==> config.mk <==
export PLATFORM = asap7
export DESIGN_NAME = lpif_tx_x2_stb_mrk_gen_flat
export DESIGN_NICKNAME = d
export VERILOG_FILES = /design/src/rtl/lpif_tx_stb_mrk_pkg.sv /design/src/rtl/lpif_tx_x2_stb_mrk_gen_if.sv /design/src/rtl/lpif_tx_sync_fifo.sv /design/src/rtl/lpif_tx_x2_stb_mrk_gen.sv /design/src/flat_wrapper.sv
export SDC_FILE = /design/constraint.sdc
export NUM_CORES = 1
export LEC_CHECK = 0
export ABC_CLOCK_PERIOD_IN_PS = 204
export BUFFER_PORTS_ARGS = -buffer_cell BUFx2_ASAP7_75t_R
export CORE_UTILIZATION = 37
export CORNER = BC
export DETAILED_ROUTE_END_ITERATION = 16
export HOLD_SLACK_MARGIN = 8.0
export PLACE_DENSITY = 0.66
export SLEW_MARGIN = 20
export SYNTH_ARGS = -nofsm -noshare
export SYNTH_HDL_FRONTEND = slang
export SYNTH_SLANG_ARGS = --single-unit
==> constraint.sdc <==
# times in ps, capacitances in fF
create_clock -name clk_wr -period 204 [get_ports clk_wr]
set_input_delay 30.6 -clock clk_wr [delete_from_list [all_inputs] [get_ports clk_wr]]
set_output_delay 30.6 -clock clk_wr [all_outputs]
set_load 3 [all_outputs]
==> src/rtl/lpif_tx_stb_mrk_pkg.sv <==
// Shared types and constants for the x2 LPIF TX strobe/marker generator.
// Latency: n/a (declarations only).
// Backpressure: n/a (declarations only).
package lpif_tx_stb_mrk_pkg;

    // Physical side: two 40-bit channels carry one logic-link beat.
    localparam int PHY_CH_WIDTH    = 40;
    localparam int PHY_NUM_CH      = 2;

    // Logic-link payload width that fits beside the per-channel user bits.
    localparam int LPIF_DWIDTH_DEF = 75;

    // Link bring-up sequence: wait for online, align to first strobe, then stream.
    typedef enum logic [1:0] {
        IDLE   = 2'd0,
        ALIGN  = 2'd1,
        ACTIVE = 2'd2
    } tx_state_t;

endpackage

==> src/rtl/lpif_tx_x2_stb_mrk_gen_if.sv <==
// Handshake and downstream bus between the logic link and the strobe/marker generator.
// Latency: n/a (wires only).
// Backpressure: in_ready from the generator; tx_downstream_pop_ovrd from downstream.
interface lpif_tx_x2_stb_mrk_gen_if
    import lpif_tx_stb_mrk_pkg::*;
#(
    parameter int DWIDTH = LPIF_DWIDTH_DEF
);
    logic              tx_online;
    logic [DWIDTH-1:0] in_data;
    logic              in_valid;
    logic              in_ready;
    logic              tx_downstream_pop_ovrd;
    logic [DWIDTH-1:0] tx_downstream_data;
    logic              tx_stb_userbit;
    logic [0:0]        tx_mrk_userbit;
    logic              tx_data_active;

    // Logic-link / control side that drives the generator.
    modport master (
        output tx_online, in_data, in_valid, tx_downstream_pop_ovrd,
        input  in_ready, tx_downstream_data, tx_stb_userbit, tx_mrk_userbit, tx_data_active
    );

    // The generator itself.
    modport slave (
        input  tx_online, in_data, in_valid, tx_downstream_pop_ovrd,
        output in_ready, tx_downstream_data, tx_stb_userbit, tx_mrk_userbit, tx_data_active
    );
endinterface

==> src/rtl/lpif_tx_sync_fifo.sv <==
// Single-clock FIFO with synchronous flush and occupancy count.
// Latency: read data is combinational from the head entry; push visible next cycle.
// Backpressure: push ignored when full, pop ignored when empty; flush wins over both.
module lpif_tx_sync_fifo #(
    parameter int WIDTH = 75,
    parameter int DEPTH = 4
) (
    input  logic                     clk_wr,
    input  logic                     rst_wr_n,
    input  logic                     push,
    input  logic                     pop,
    input  logic                     flush,
    input  logic [WIDTH-1:0]         wr_data,
    output logic [WIDTH-1:0]         rd_data,
    output logic                     full,
    output logic                     empty,
    output logic [$clog2(DEPTH):0]   count
);
    localparam int PW = $clog2(DEPTH);
    localparam int CW = PW + 1;

    logic [WIDTH-1:0] mem [DEPTH];
    logic [PW-1:0]    wr_ptr;
    logic [PW-1:0]    rd_ptr;
    logic             do_push;
    logic             do_pop;

    assign full    = (count == CW'(DEPTH));
    assign empty   = (count == '0);
    assign do_push = push && !full && !flush;
    assign do_pop  = pop && !empty && !flush;
    assign rd_data = mem[rd_ptr];

    // Storage write; no reset needed since count gates every read.
    always_ff @(posedge clk_wr) begin
        if (do_push) begin
            mem[wr_ptr] <= wr_data;
        end
    end

    // Pointers wrap naturally because DEPTH is a power of two.
    always_ff @(posedge clk_wr or negedge rst_wr_n) begin
        if (!rst_wr_n) begin
            wr_ptr <= '0;
            rd_ptr <= '0;
            count  <= '0;
        end else if (flush) begin
            wr_ptr <= '0;
            rd_ptr <= '0;
            count  <= '0;
        end else begin
            if (do_push) wr_ptr <= wr_ptr + PW'(1);
            if (do_pop)  rd_ptr <= rd_ptr + PW'(1);
            case ({do_push, do_pop})
                2'b10:   count <= count + CW'(1);
                2'b01:   count <= count - CW'(1);
                default: count <= count;
            endcase
        end
    end
endmodule

==> src/rtl/lpif_tx_x2_stb_mrk_gen.sv <==
// LPIF TX: buffers logic-link beats, generates strobe/marker user bits, streams once aligned.
// Latency: 2 cycles minimum from in_data accept to tx_downstream_data (no empty-FIFO bypass).
// Backpressure: in_ready drops when FIFO is full or link offline; pop_ovrd stalls the drain.
// Build option LPIF_TX_IDLE_REPEAT_EN: hold last popped data on idle beats instead of zero.
module lpif_tx_x2_stb_mrk_gen
    import lpif_tx_stb_mrk_pkg::*;
#(
    parameter int DWIDTH       = LPIF_DWIDTH_DEF,
    parameter int FIFO_DEPTH   = 4,
    parameter int STB_INTERVAL = 16
) (
    input  logic                      clk_wr,
    input  logic                      rst_wr_n,
    lpif_tx_x2_stb_mrk_gen_if.slave   bus
);
    localparam int PW  = $clog2(FIFO_DEPTH);
    localparam int CW  = PW + 1;
    localparam int SCW = (STB_INTERVAL > 2) ? $clog2(STB_INTERVAL) : 1;
    localparam logic [SCW-1:0] STB_LAST = SCW'(STB_INTERVAL - 1);
    localparam logic [CW-1:0]  DEPTH_C  = CW'(FIFO_DEPTH);

    tx_state_t         state;
    tx_state_t         state_nxt;
    logic [SCW-1:0]    stb_cnt;
    logic [CW-1:0]     fifo_count;
    logic              fifo_full;
    logic              fifo_empty;
    logic [DWIDTH-1:0] fifo_rd_data;
    logic              push;
    logic              pop;
    logic              flush;
    logic              ready;
    logic              stb;
    logic              mrk;
    logic [DWIDTH-1:0] out_data;
    logic              out_active;

    lpif_tx_sync_fifo #(
        .WIDTH (DWIDTH),
        .DEPTH (FIFO_DEPTH)
    ) u_fifo (
        .clk_wr   (clk_wr),
        .rst_wr_n (rst_wr_n),
        .push     (push),
        .pop      (pop),
        .flush    (flush),
        .wr_data  (bus.in_data),
        .rd_data  (fifo_rd_data),
        .full     (fifo_full),
        .empty    (fifo_empty),
        .count    (fifo_count)
    );

    // State register.
    always_ff @(posedge clk_wr or negedge rst_wr_n) begin
        if (!rst_wr_n) state <= IDLE;
        else           state <= state_nxt;
    end

    // Next state plus handshake/user-bit decode; dropping online overrides everything.
    always_comb begin
        state_nxt = state;
        ready     = 1'b0;
        stb       = 1'b0;
        mrk       = 1'b0;
        flush     = !bus.tx_online;
        push      = 1'b0;
        pop       = 1'b0;

        if (!bus.tx_online) begin
            state_nxt = IDLE;
        end else begin
            case (state)
                IDLE:    state_nxt = ALIGN;
                ALIGN:   if (stb_cnt == STB_LAST) state_nxt = ACTIVE;
                ACTIVE:  state_nxt = ACTIVE;
                default: state_nxt = IDLE;
            endcase
        end

        if (state != IDLE) begin
            mrk   = 1'b1;
            stb   = (stb_cnt == STB_LAST);
            ready = (fifo_count < DEPTH_C);
        end

        // Full cannot coincide with ready; the extra term keeps the FIFO safe if ready is ever relaxed.
        push = bus.in_valid && ready && !fifo_full;
        pop  = (state == ACTIVE) && bus.tx_online && !fifo_empty && !bus.tx_downstream_pop_ovrd;
    end

    // Strobe period counter: frozen at zero while idle or going idle, wraps after each strobe.
    always_ff @(posedge clk_wr or negedge rst_wr_n) begin
        if (!rst_wr_n) begin
            stb_cnt <= '0;
        end else if (state == IDLE || state_nxt == IDLE) begin
            stb_cnt <= '0;
        end else if (stb_cnt == STB_LAST) begin
            stb_cnt <= '0;
        end else begin
            stb_cnt <= stb_cnt + SCW'(1);
        end
    end

    // Output beat register: one cycle after the pop; idle beats zero or hold per build option.
    always_ff @(posedge clk_wr or negedge rst_wr_n) begin
        if (!rst_wr_n) begin
            out_data   <= '0;
            out_active <= 1'b0;
        end else begin
            out_active <= pop;
            if (pop) begin
                out_data <= fifo_rd_data;
            end else begin
`ifdef LPIF_TX_IDLE_REPEAT_EN
                if (state_nxt == IDLE) out_data <= '0;
`else
                out_data <= '0;
`endif
            end
        end
    end

    assign bus.in_ready           = ready;
    assign bus.tx_stb_userbit     = stb;
    assign bus.tx_mrk_userbit     = mrk;
    assign bus.tx_downstream_data = out_data;
    assign bus.tx_data_active     = out_active;
endmodule

==> src/flat_wrapper.sv <==
// flat-port wrapper written by rule: the top's interface ports become plain ports
module lpif_tx_x2_stb_mrk_gen_flat import lpif_tx_stb_mrk_pkg::*;
#(
    parameter int DWIDTH       = LPIF_DWIDTH_DEF,
    parameter int FIFO_DEPTH   = 4,
    parameter int STB_INTERVAL = 16
)
  (clk_wr, rst_wr_n, bus_tx_online, bus_in_data, bus_in_valid, bus_tx_downstream_pop_ovrd, bus_in_ready, bus_tx_downstream_data, bus_tx_stb_userbit, bus_tx_mrk_userbit, bus_tx_data_active);
  lpif_tx_x2_stb_mrk_gen_if #(.DWIDTH(DWIDTH)) bus_i ();
  input  logic clk_wr;
  input  logic rst_wr_n;
  input wire logic [$bits(bus_i.tx_online)-1:0] bus_tx_online;
  input wire logic [$bits(bus_i.in_data)-1:0] bus_in_data;
  input wire logic [$bits(bus_i.in_valid)-1:0] bus_in_valid;
  input wire logic [$bits(bus_i.tx_downstream_pop_ovrd)-1:0] bus_tx_downstream_pop_ovrd;
  output wire logic [$bits(bus_i.in_ready)-1:0] bus_in_ready;
  output wire logic [$bits(bus_i.tx_downstream_data)-1:0] bus_tx_downstream_data;
  output wire logic [$bits(bus_i.tx_stb_userbit)-1:0] bus_tx_stb_userbit;
  output wire logic [$bits(bus_i.tx_mrk_userbit)-1:0] bus_tx_mrk_userbit;
  output wire logic [$bits(bus_i.tx_data_active)-1:0] bus_tx_data_active;
  assign bus_i.tx_online = bus_tx_online;
  assign bus_i.in_data = bus_in_data;
  assign bus_i.in_valid = bus_in_valid;
  assign bus_i.tx_downstream_pop_ovrd = bus_tx_downstream_pop_ovrd;
  assign bus_in_ready = bus_i.in_ready;
  assign bus_tx_downstream_data = bus_i.tx_downstream_data;
  assign bus_tx_stb_userbit = bus_i.tx_stb_userbit;
  assign bus_tx_mrk_userbit = bus_i.tx_mrk_userbit;
  assign bus_tx_data_active = bus_i.tx_data_active;
  lpif_tx_x2_stb_mrk_gen #(.DWIDTH(DWIDTH), .FIFO_DEPTH(FIFO_DEPTH), .STB_INTERVAL(STB_INTERVAL)) u_core (.clk_wr(clk_wr), .rst_wr_n(rst_wr_n), .bus(bus_i));
endmodule
==> results.yml, run 1 <==
detailed_routing:
  detailedRoute.firstPassIterationCount: 4
  top_signal_layer_used: "M5"
  drc: 0
  dr_wl_m4_um: 379
  route.m3.wl_um: 2720
  drt-initial-drc-count: 422
  dr_total_vias: 16900
  wire_per_inst_um: 2.10
  ant_nets: 0
  detail_route.vias_per_cell: 6.50
  postRouteWirelength_um: 5460
  m2Wirelength_um: 2190
cells_and_area:
  finalCoreUtilization: 0.499
  final_common_cell: "BUFx2_ASAP7_75t_R"
  fin_area_um2: 318
  synthToLayoutAreaGrowth_pct: 32.6
  layout_cell_share_with_drive_strength_beyond_1: 0.466
  insertedDiodeCount: 0
  design.final.nets: 2441
  final_cell_mix: "430 x BUFx2_ASAP7_75t_R, 300 x DFFHQNx1_ASAP7_75t_R, 272 x AO21x1_ASAP7_75t_R"
grt:
  grt_max_degree: 79
  grt_first_pass_wirelength_um: 7960
  via_count_of_the_first_global_routing_pass: 15600
  globalRouteTotalUtil: 0.0799
  grt_remaining_overflow: 0
min_path:
  min_path_type: "input pin to flop"
  holdCritStartpoint: "bus_in_data[47]"
  worst_hold_path.endpoint: "u_core.u_fifo.mem[3][47]"
  worst_hold_path.num_cells: 5
cts:
  cts_tree: "built"
  clockBufferDepth: 3
  clock_sinks: 389
  clk_root_buffer_cell: "BUFx8_ASAP7_75t_R"
  worstSkewPairLatency_ps: 74
  cts-buffers-inserted: 21
  clk_pin_slew_worst_paths_ps: 22
  ctsHtreeMaxLevel: 1
worst_setup_path:
  critPathRequiredTime_ps: 259
  cp.buffers_inverters: 3
  critical_path_start: "u_core.u_fifo.count[2]"
  gate_family_responsible_for_the_most_delay_along_the_worst_path: "simple AND/OR/NAND/NOR gates"
  regToRegEndpoint: "u_core.u_fifo.rd_ptr[0]"
  kind_of_critical_path: "flop to flop"
  crit_fanout: 6
  rr_startpoint: "u_core.u_fifo.count[2]"
  crit_path_top_delay_cell: "DFFASRHQNx1_ASAP7_75t_R"
  arrival_ps: 283
  critPathLaunchType: "flop"
  r2r_setup_slack_ps: -24
  worst_r2r_path_depth: 7
  crit_path_max_incr_delay_ps: 53
  worst_setup_path_end_kind: "flop"
  worstPathCellList: "AND3x1 -> OR5x1 -> INVx3 -> BUFx3 -> BUFx12f -> XNOR2x2 -> AND2x2"
  critical_path_cell_count: 7
synth:
  synthesis.area_um2: 240
  ys_types: 31
  synthesis.area_per_instance_um2: 0.135
  seq_area_frac_synth: 0.506
  synth.ff_latch_count: 389
  synth.yosys.warnings: 1
  synthesis.instances: 1779
sta:
  final-max-slew-violation-count: 0
  hold_viol_final: 0
  totalNegativeSetupSlack_ps: -3792
  finalWorstPathRequiredPeriod_ps: 228
  worst_clock_skew_ps: 10.2
  setup_ws_ps: -23.5
  maxSlewHeadroom: 0.567
  setup_violations: 374
  layout_worst_path_cycle_share: 1.12
  tightestPinTransition_ps: 138
  max_freq_mhz: 4400
  hold_slack_ps: 11.6
  grt_setup_unrepaired: "true"
placement:
  placement.cell_area_um2: 264
  place.detailed.hpwl_um: 3180
  port-buffer-count: 158
  gpl.final_weighted_congestion: 0.536
power_and_ir_drop:
  p_sw_frac: 0.266
  switching_power_w: 0.00192
  seq_power_share: 0.501
  p_int_w: 0.00530
  design_power_w: 0.00722
  power.static_leakage_nw: 220
  max-vdd-ir-drop_uv: 8870
  pwr-share-clk: 0.303
  p_comb_frac: 0.197
  power_density_nw_per_um2: 22700
floorplanning:
  die_height_um: 27.4
  die_area_um2: 753
  io_pins: 159
  placementRows: 93
  fp.dieW_um: 27.4
  effective_utilization_at_floorplan: 0.376
  core_area_um2: 637
flow_run:
  number_of_max_cap_violations: 0
status:
  status: "finished, violations left"
  violations: "setup timing"
[registers in the layout, summed over array words and instances, names as in the netlist]
| name | flops |
|---|---|
| u_core.bus.tx_downstream_data | 75 |
| u_core.u_fifo.wr_ptr | 2 |
| u_core.state | 2 |
| u_core.u_fifo.count | 3 |
| u_core.u_fifo.mem | 300 |
| u_core.u_fifo.rd_ptr | 2 |
| u_core.stb_cnt | 4 |
| u_core.bus.tx_data_active | 1 |
[per-layer routing]
layer / GRT usage / vias up
M1: - / 6775
M5: 0.0171 / 0
M3: 0.169 / 743
M7: 0 / -
M6: 0 / 0
M4: 0.0151 / 135
M2: 0.187 / 9295
[synth_stat cells]
cell type	instances	share of area
AND2x2_ASAP7_75t_R	82	0.030
AND2x4_ASAP7_75t_R	1	0.00061
AND3x1_ASAP7_75t_R	11	0.0040
AND3x4_ASAP7_75t_R	1	0.00085
AND4x2_ASAP7_75t_R	1	0.00049
AO21x1_ASAP7_75t_R	272	0.099
AO21x2_ASAP7_75t_R	30	0.013
AOI21x1_ASAP7_75t_R	1	0.00049
BUFx12f_ASAP7_75t_R	8	0.0088
BUFx2_ASAP7_75t_R	85	0.026
BUFx3_ASAP7_75t_R	30	0.011
BUFx4f_ASAP7_75t_R	1	0.00049
BUFx6f_ASAP7_75t_R	1	0.00061
DFFASRHQNx1_ASAP7_75t_R	89	0.14
DFFHQNx1_ASAP7_75t_R	300	0.37
FAx1_ASAP7_75t_R	1	0.00085
INVx1_ASAP7_75t_R	236	0.043
INVx2_ASAP7_75t_R	1	0.00024
INVx3_ASAP7_75t_R	1	0.00030
NAND2x1_ASAP7_75t_R	153	0.056
NOR2x1_ASAP7_75t_R	227	0.083
NOR3x1_ASAP7_75t_R	1	0.00067
OA211x2_ASAP7_75t_R	152	0.074
OA21x2_ASAP7_75t_R	80	0.034
OAI21x1_ASAP7_75t_R	2	0.00097
OR2x2_ASAP7_75t_R	1	0.00037
OR3x1_ASAP7_75t_R	2	0.00073
OR5x1_ASAP7_75t_R	3	0.0015
TIEHIx1_ASAP7_75t_R	1	0.00018
XNOR2x2_ASAP7_75t_R	2	0.0013
XOR2x2_ASAP7_75t_R	3	0.0020
[per-stage QoR]
step	std cells	worst slack [ps]
floorplan	1867	-17.6
global placement	2212	-2.14
detailed placement	2212	-5.63
CTS	2542	-16.9
global route	2608	-27.0
finish	2608	-23.5
[power groups by stage]
| stage | Clock [W] | Combinational, W | Sequential [W] |
|---|---|---|---|
| 3_3_place_gp | 0 | 0.00120 | 0.00367 |
| 2_1_floorplan | 0 | 0.00108 | 0.00365 |
| 6_report | 0.00219 | 0.00142 | 0.00362 |
| 5_1_grt | 0.00229 | 0.00149 | 0.00364 |
| 4_1_cts | 0.00220 | 0.00138 | 0.00361 |
| 3_5_place_dp | 0 | 0.00122 | 0.00368 |
[timing repair]
item                                    in CTS  in global routing
hold buffers                               260                 12
gates cloned                                16                 29
hold endpoints to repair                   401                 22
setup buffers                               16                 26
endpoints found under the setup margin     147                352
resized for setup                           92                193
pin swaps                                   14                 39
[cell families after synthesis]
family / Yosys count / share of synthesized area
simple gates: 483 / 0.178
compound gates: 537 / 0.222
xor+xnor: 5 / 0.00335
buf+inv: 363 / 0.0903
other cells: 1 / 0.000183
flops: 389 / 0.506
fa+ha+maj: 1 / 0.000852
[layout make-up]
| type | count | area [µm²] |
|---|---|---|
| fill | 3028 | 319 |
| sequential | 389 | 121 |
| multi-input combinational | 1028 | 106 |
| timing repair buffer | 593 | 60.2 |
| inverter | 238 | 10.5 |
| clock buffer | 31 | 8.08 |
| tap | 233 | 6.79 |
| tie | 89 | 3.89 |
| clock inverter | 7 | 1.37 |
[worst max-delay path by stage]
stage / endpoint / slack [ps]
3_3_place_gp: u_core.u_fifo.mem[0][27] / -2
3_5_place_dp: u_core.u_fifo.mem[0][16] / -6
2_1_floorplan: u_core.u_fifo.mem[2][39] / -18
4_1_cts: bus_in_ready / -17
5_1_grt: u_core.u_fifo.mem[3][5] / -27
6_report: u_core.u_fifo.rd_ptr[0] / -24
[worst reg2reg max path, delay by kind of cell (launching register included)]
family | cells | stage delay, ps
buf+inv | 3 | 55
flops | 1 | 53
xor+xnor | 1 | 21
simple gates | 3 | 80
Note: power is estimated with default switching activity, not from simulation.
==> run 2, diff against run 1 <==
--- a/config.mk
+++ b/config.mk
@@ -5,13 +5,13 @@
 export SDC_FILE = /design/constraint.sdc
 export NUM_CORES = 1
 export LEC_CHECK = 0
-export ABC_CLOCK_PERIOD_IN_PS = 204
+export ABC_CLOCK_PERIOD_IN_PS = 283
 export BUFFER_PORTS_ARGS = -buffer_cell BUFx2_ASAP7_75t_R
 export CORE_UTILIZATION = 37
 export CORNER = BC
 export DETAILED_ROUTE_END_ITERATION = 16
 export HOLD_SLACK_MARGIN = 8.0
-export PLACE_DENSITY = 0.66
+export PLACE_DENSITY = 0.64
 export SLEW_MARGIN = 20
 export SYNTH_ARGS = -nofsm -noshare
 export SYNTH_HDL_FRONTEND = slang
==> constraint.sdc (replaced) <==
# times in ps, capacitances in fF
create_clock -name clk_wr -period 283 [get_ports clk_wr]
set_input_delay 42.45 -clock clk_wr [delete_from_list [all_inputs] [get_ports clk_wr]]
set_output_delay 42.45 -clock clk_wr [all_outputs]
set_load 3 [all_outputs]
==> results.yml, run 2 (same netlist as run 1, synthesis figures left out) <==
detailed_routing:
  dr_total_vias: 15500
  route.m3.wl_um: 2290
  detailedRoute.firstPassIterationCount: 4
  drc: 0
  dr_wl_m4_um: 301
  drt-initial-drc-count: 393
  detail_route.vias_per_cell: 6.45
  postRouteWirelength_um: 4760
  wire_per_inst_um: 1.98
  m2Wirelength_um: 2020
  ant_nets: 0
cts:
  cts.repair.resized: 0
  cts-buffers-inserted: 22
  worstSkewPairLatency_ps: 73
  clock_sinks: 389
  cts_tree: "built"
  clk_pin_slew_worst_paths_ps: 17
  ctsHtreeMaxLevel: 1
  clk_root_buffer_cell: "BUFx8_ASAP7_75t_R"
  clockBufferDepth: 3
sta:
  setup_ws_ps: 32.4
  max_freq_mhz: 3990
  hold_viol_final: 0
  tightestPinTransition_ps: 167
  grt_setup_unrepaired: "false"
  layout_worst_path_cycle_share: 0.886
  totalNegativeSetupSlack_ps: 0
  maxSlewHeadroom: 0.477
  finalWorstPathRequiredPeriod_ps: 251
  setup_violations: 0
  worst_clock_skew_ps: 7.17
  final-max-slew-violation-count: 0
  hold_slack_ps: 10.9
worst_setup_path:
  r2r_setup_slack_ps: 32
  crit_fanout: 18
  crit_path_top_delay_cell: "DFFASRHQNx1_ASAP7_75t_R"
  arrival_ps: 317
  worst_r2r_path_depth: 8
  worstPathCellList: "AND2x4 -> INVx3 -> AND4x2 -> AND3x4 -> BUFx3 -> NOR2x1 -> AO21x1 -> BUFx2"
  critPathRequiredTime_ps: 349
  critical_path_start: "u_core.state[1]"
  critPathCapture: "u_core.u_fifo.mem[0][11]"
  worst_setup_path_end_kind: "flop"
  critPathLaunchType: "flop"
  regToRegEndpoint: "u_core.u_fifo.mem[0][11]"
  crit_path_max_incr_delay_ps: 56
  rr_startpoint: "u_core.state[1]"
  kind_of_critical_path: "flop to flop"
cells_and_area:
  finalNonFillerCells: 2405
  layout_cell_share_with_drive_strength_beyond_1: 0.364
  final.fill_count: 3090
  max_reg_flops: 300
  final_common_cell: "BUFx2_ASAP7_75t_R"
  design.final.nets: 2237
  final_cell_mix: "346 x BUFx2_ASAP7_75t_R, 300 x DFFHQNx1_ASAP7_75t_R, 272 x AO21x1_ASAP7_75t_R"
  synthToLayoutAreaGrowth_pct: 16.7
  max_flop_register: "u_core.u_fifo.mem"
  insertedDiodeCount: 0
power_and_ir_drop:
  max-vdd-ir-drop_uv: 6750
  p_sw_frac: 0.257
  p_comb_frac: 0.179
  switching_power_w: 0.00130
  pwr-share-clk: 0.312
  p_int_w: 0.00375
  power.static_leakage_nw: 172
  power_density_nw_per_um2: 18100
  seq_power_share: 0.509
  design_power_w: 0.00505
placement:
  pre_cts_ws_ps: 38.5
  port-buffer-count: 158
  post-place-cells: 2181
  place.detailed.hpwl_um: 3020
  gpl.final_weighted_congestion: 0.537
floorplanning:
  die_area_um2: 753
  placementRows: 93
  die_height_um: 27.4
  io_pins: 159
  effective_utilization_at_floorplan: 0.376
  fp.dieW_um: 27.4
  core_area_um2: 637
grt:
  grt_first_pass_wirelength_um: 7450
  grt_max_degree: 79
  via_count_of_the_first_global_routing_pass: 14400
  grt_remaining_overflow: 0
  globalRouteTotalUtil: 0.0746
status:
  status: "finished, final reports clean"
flow_run:
  number_of_max_cap_violations: 0
min_path:
  min_path_type: "input pin to flop"
## run 2: changes by cell type in the layout (fill, tap and decap cells not counted), moves of 29 or more
| cell | before | now |
|---|---|---|
| AND2x2_ASAP7_75t_R | 53 | 82 |
| AND2x4_ASAP7_75t_R | 30 | 1 |
| BUFx12f_ASAP7_75t_R | 56 | 0 |
| BUFx2_ASAP7_75t_R | 430 | 346 |
| BUFx6f_ASAP7_75t_R | 64 | 26 |
| NOR2x1_ASAP7_75t_R | 116 | 227 |
| NOR2x2_ASAP7_75t_R | 111 | 0 |
## run 2: cell type report
class	count	area (µm²)	area share
clock buffers	34	8.46	0.0303
clock inverters	6	0.714	0.00256
inverters	238	10.5	0.0375
multi-input cells	1026	97.0	0.347
flip-flops and latches	389	121	0.434
well taps	233	6.79	0.0243
tie cells	89	3.89	0.0139
repair buffers	390	31.0	0.111
## run 2: power groups by stage
stage,logic (W),registers [W],clock network (W)
5_1_grt,0.000951,0.00258,0.00165
6_report,0.000903,0.00257,0.00158
4_1_cts,0.000899,0.00257,0.00160
3_3_place_gp,0.000825,0.00263,0
3_5_place_dp,0.000835,0.00263,0
2_1_floorplan,0.000742,0.00261,0
## run 2: repair_timing
| item | CTS | global route |
|---|---|---|
| hold buffers | 171 | 13 |
| setup buffers | 0 | 0 |
| endpoints found under the hold margin | 335 | 21 |
## run 2: through the flow
stage / cell area (µm²) / utilization
after floorplan: 243 / -
after global placement: 257 / 0.403
after detailed placement: 257 / 0.403
after CTS: 279 / 0.437
after global routing: 280 / 0.439
final: 280 / 0.439
## run 2: critical path: cells and delay by family, from the launching register on
kind / cells / cell delay, ps
simple gates: 4 / 111
flops: 1 / 56
buf+inv: 3 / 53
compound gates: 1 / 17
## run 2: metal layers
layer	up-vias	track usage
M7	-	0
M3	579	0.151
M6	0	0
M1	6365	-
M5	2	0.0169
M2	8435	0.180
M4	128	0.0150
## run 2: worst min-delay path by stage
stage	cells past startpoint	slack [ps]	from	endpoint
after detailed placement	2	45	u_core.u_fifo.mem[0][74]	u_core.u_fifo.mem[0][74]
final	4	11	bus_in_data[29]	u_core.u_fifo.mem[3][29]
after CTS	4	8	bus_in_data[10]	u_core.u_fifo.mem[2][10]
after floorplan	0	26	rst_wr_n	u_core.bus.tx_data_active
after global routing	4	8	bus_in_data[30]	u_core.u_fifo.mem[1][30]
after global placement	2	46	u_core.u_fifo.mem[0][74]	u_core.u_fifo.mem[0][74]
==> run 3, diff against run 2 <==
--- a/config.mk
+++ b/config.mk
@@ -11,7 +11,7 @@
 export CORNER = BC
 export DETAILED_ROUTE_END_ITERATION = 16
 export HOLD_SLACK_MARGIN = 8.0
-export PLACE_DENSITY = 0.64
+export PLACE_DENSITY_LB_ADDON = 0.12
 export SLEW_MARGIN = 20
 export SYNTH_ARGS = -nofsm -noshare
 export SYNTH_HDL_FRONTEND = slang
==> results.yml, run 3 (same netlist as run 1, synthesis figures left out) <==
status:
  status: "finished, final reports clean"
grt:
  grt_first_pass_wirelength_um: 7750
  grt_remaining_overflow: 0
  grt_max_degree: 79
  globalRouteTotalUtil: 0.0787
  via_count_of_the_first_global_routing_pass: 14800
cts:
  cts_tree: "built"
  ctsHtreeMaxLevel: 1
  clock_sinks: 389
  clk_pin_slew_worst_paths_ps: 18
  clockBufferDepth: 3
  worstSkewPairLatency_ps: 73
  cts-buffers-inserted: 22
  clk_root_buffer_cell: "BUFx8_ASAP7_75t_R"
worst_setup_path:
  critical_path_cell_count: 8
  critPathLaunchType: "flop"
  crit_fanout: 25
  crit_path_max_incr_delay_ps: 57
  arrival_ps: 331
  cp.buffers_inverters: 3
  gate_family_responsible_for_the_most_delay_along_the_worst_path: "simple AND/OR/NAND/NOR gates"
  crit_path_top_delay_cell: "DFFASRHQNx1_ASAP7_75t_R"
  critPathRequiredTime_ps: 346
  r2r_setup_slack_ps: 15
  worst_r2r_path_depth: 8
  worst_setup_path_end_kind: "flop"
  worstPathCellList: "AND2x4 -> INVx3 -> AND4x2 -> AND3x4 -> BUFx6f -> NOR2x1 -> AO21x1 -> BUFx2"
  kind_of_critical_path: "flop to flop"
cells_and_area:
  insertedDiodeCount: 0
  final.fill_count: 3273
  finalCoreUtilization: 0.441
  layout_cell_share_with_drive_strength_beyond_1: 0.371
  design.final.nets: 2262
  fin_area_um2: 281
  final_common_cell: "BUFx2_ASAP7_75t_R"
  synthToLayoutAreaGrowth_pct: 17.3
  max_reg_flops: 300
  max_flop_register: "u_core.u_fifo.mem"
  final_cell_mix: "376 x BUFx2_ASAP7_75t_R, 300 x DFFHQNx1_ASAP7_75t_R, 272 x AO21x1_ASAP7_75t_R"
power_and_ir_drop:
  p_sw_frac: 0.254
  seq_power_share: 0.503
  power_density_nw_per_um2: 18200
  design_power_w: 0.00510
  pwr-share-clk: 0.316
  max-vdd-ir-drop_uv: 6080
  power.static_leakage_nw: 173
  p_comb_frac: 0.181
  p_int_w: 0.00381
  switching_power_w: 0.00130
min_path:
  worst_hold_path.num_cells: 4
  min_path_type: "input pin to flop"
sta:
  setup_violations: 0
  totalNegativeSetupSlack_ps: 0
  worst_clock_skew_ps: 9.67
  final-max-slew-violation-count: 0
  maxSlewHeadroom: 0.516
  finalWorstPathRequiredPeriod_ps: 268
  layout_worst_path_cycle_share: 0.947
  max_freq_mhz: 3730
  grt_setup_unrepaired: "false"
  hold_viol_final: 0
  tightestPinTransition_ps: 155
detailed_routing:
  drc: 0
  dr_total_vias: 15700
  postRouteWirelength_um: 4980
  wire_per_inst_um: 2.05
  ant_nets: 0
  detailedRoute.firstPassIterationCount: 4
  drt-initial-drc-count: 332
  detail_route.vias_per_cell: 6.46
placement:
  port-buffer-count: 158
  place.detailed.hpwl_um: 3050
  gpl.final_weighted_congestion: 0.538
  placement.cell_area_um2: 256
floorplanning:
  effective_utilization_at_floorplan: 0.376
  die_area_um2: 753
  placementRows: 93
  die_height_um: 27.4
  core_area_um2: 637
  io_pins: 159
  fp.dieW_um: 27.4
flow_run:
  number_of_max_cap_violations: 0
[run 3: cell count changes in the layout (fill, tap and decap cells not counted), sizes merged]
cell	before	now
BUF	424	452
CKINVDC	1	0
INV	243	241
[run 3: area by class of cell]
type	instances	area (µm²)	area share
multi-input combinational	1026	97.0	0.345
tap	233	6.79	0.0242
sequential	389	121	0.431
clock inverter	3	0.233	0.000830
clock buffer	37	8.95	0.0318
inverter	238	10.5	0.0372
tie	89	3.89	0.0138
timing repair buffer	415	32.5	0.116
[run 3: power by group through the flow]
stage               Clock (W)  Combinational [W]  Sequential, W
finish                0.00161           0.000926        0.00257
global route          0.00170           0.000976        0.00258
CTS                   0.00164           0.000926        0.00257
detailed placement          0           0.000837        0.00263
global placement            0           0.000832        0.00263
floorplan                   0           0.000742        0.00261
[run 3: worst paths after layout]
check | end | startpoint
worst max-delay path | u_core.u_fifo.mem[0][48] | u_core.state[1]
worst min-delay path | u_core.u_fifo.mem[1][31] | bus_in_data[31]
worst max register to register | u_core.u_fifo.mem[0][48] | u_core.state[1]
worst min register to register | u_core.u_fifo.mem[0][74] | u_core.u_fifo.mem[0][74]
max in group asynchronous | u_core.bus.tx_downstream_data[47] | rst_wr_n
min in group asynchronous | u_core.bus.tx_downstream_data[73] | rst_wr_n
[run 3: metrics by stage]
step	setup slack [ps]	hold slack [ps]	std cells
final	14.9	12.3	2430
after global routing	8.12	8.06	2430
after CTS	21.1	8.16	2426
after detailed placement	41.0	45.7	2178
after global placement	42.3	45.6	2178
after floorplan	59.9	25.5	1867
[run 3: what timing repair did]
action,in CTS,in global routing
resized for setup,0,0
hold buffers,208,4
setup buffers,0,0
hold endpoints to repair,328,7
endpoints found under the setup margin,0,0
[run 3: per-layer routing]
| layer | global-route usage | up-vias | routed length (µm) |
|---|---|---|---|
| M5 | 0.0162 | 0 | 141 |
| M3 | 0.156 | 516 | 2300 |
| M6 | 0 | 0 | 0 |
| M1 | - | 6415 | - |
| M7 | 0 | - | 0 |
| M2 | 0.199 | 8644 | 2300 |
| M4 | 0.0128 | 120 | 236 |
[run 3: worst reg2reg max path, stage by stage, from the launching register on]
cell and delay, ps:
DFFASRHQNx1_ASAP7_75t_R 57, AND2x4_ASAP7_75t_R 26, INVx3_ASAP7_75t_R 7, AND4x2_ASAP7_75t_R 37, AND3x4_ASAP7_75t_R 43, BUFx6f_ASAP7_75t_R 37, NOR2x1_ASAP7_75t_R 23, AO21x1_ASAP7_75t_R 16
BUFx2_ASAP7_75t_R 13
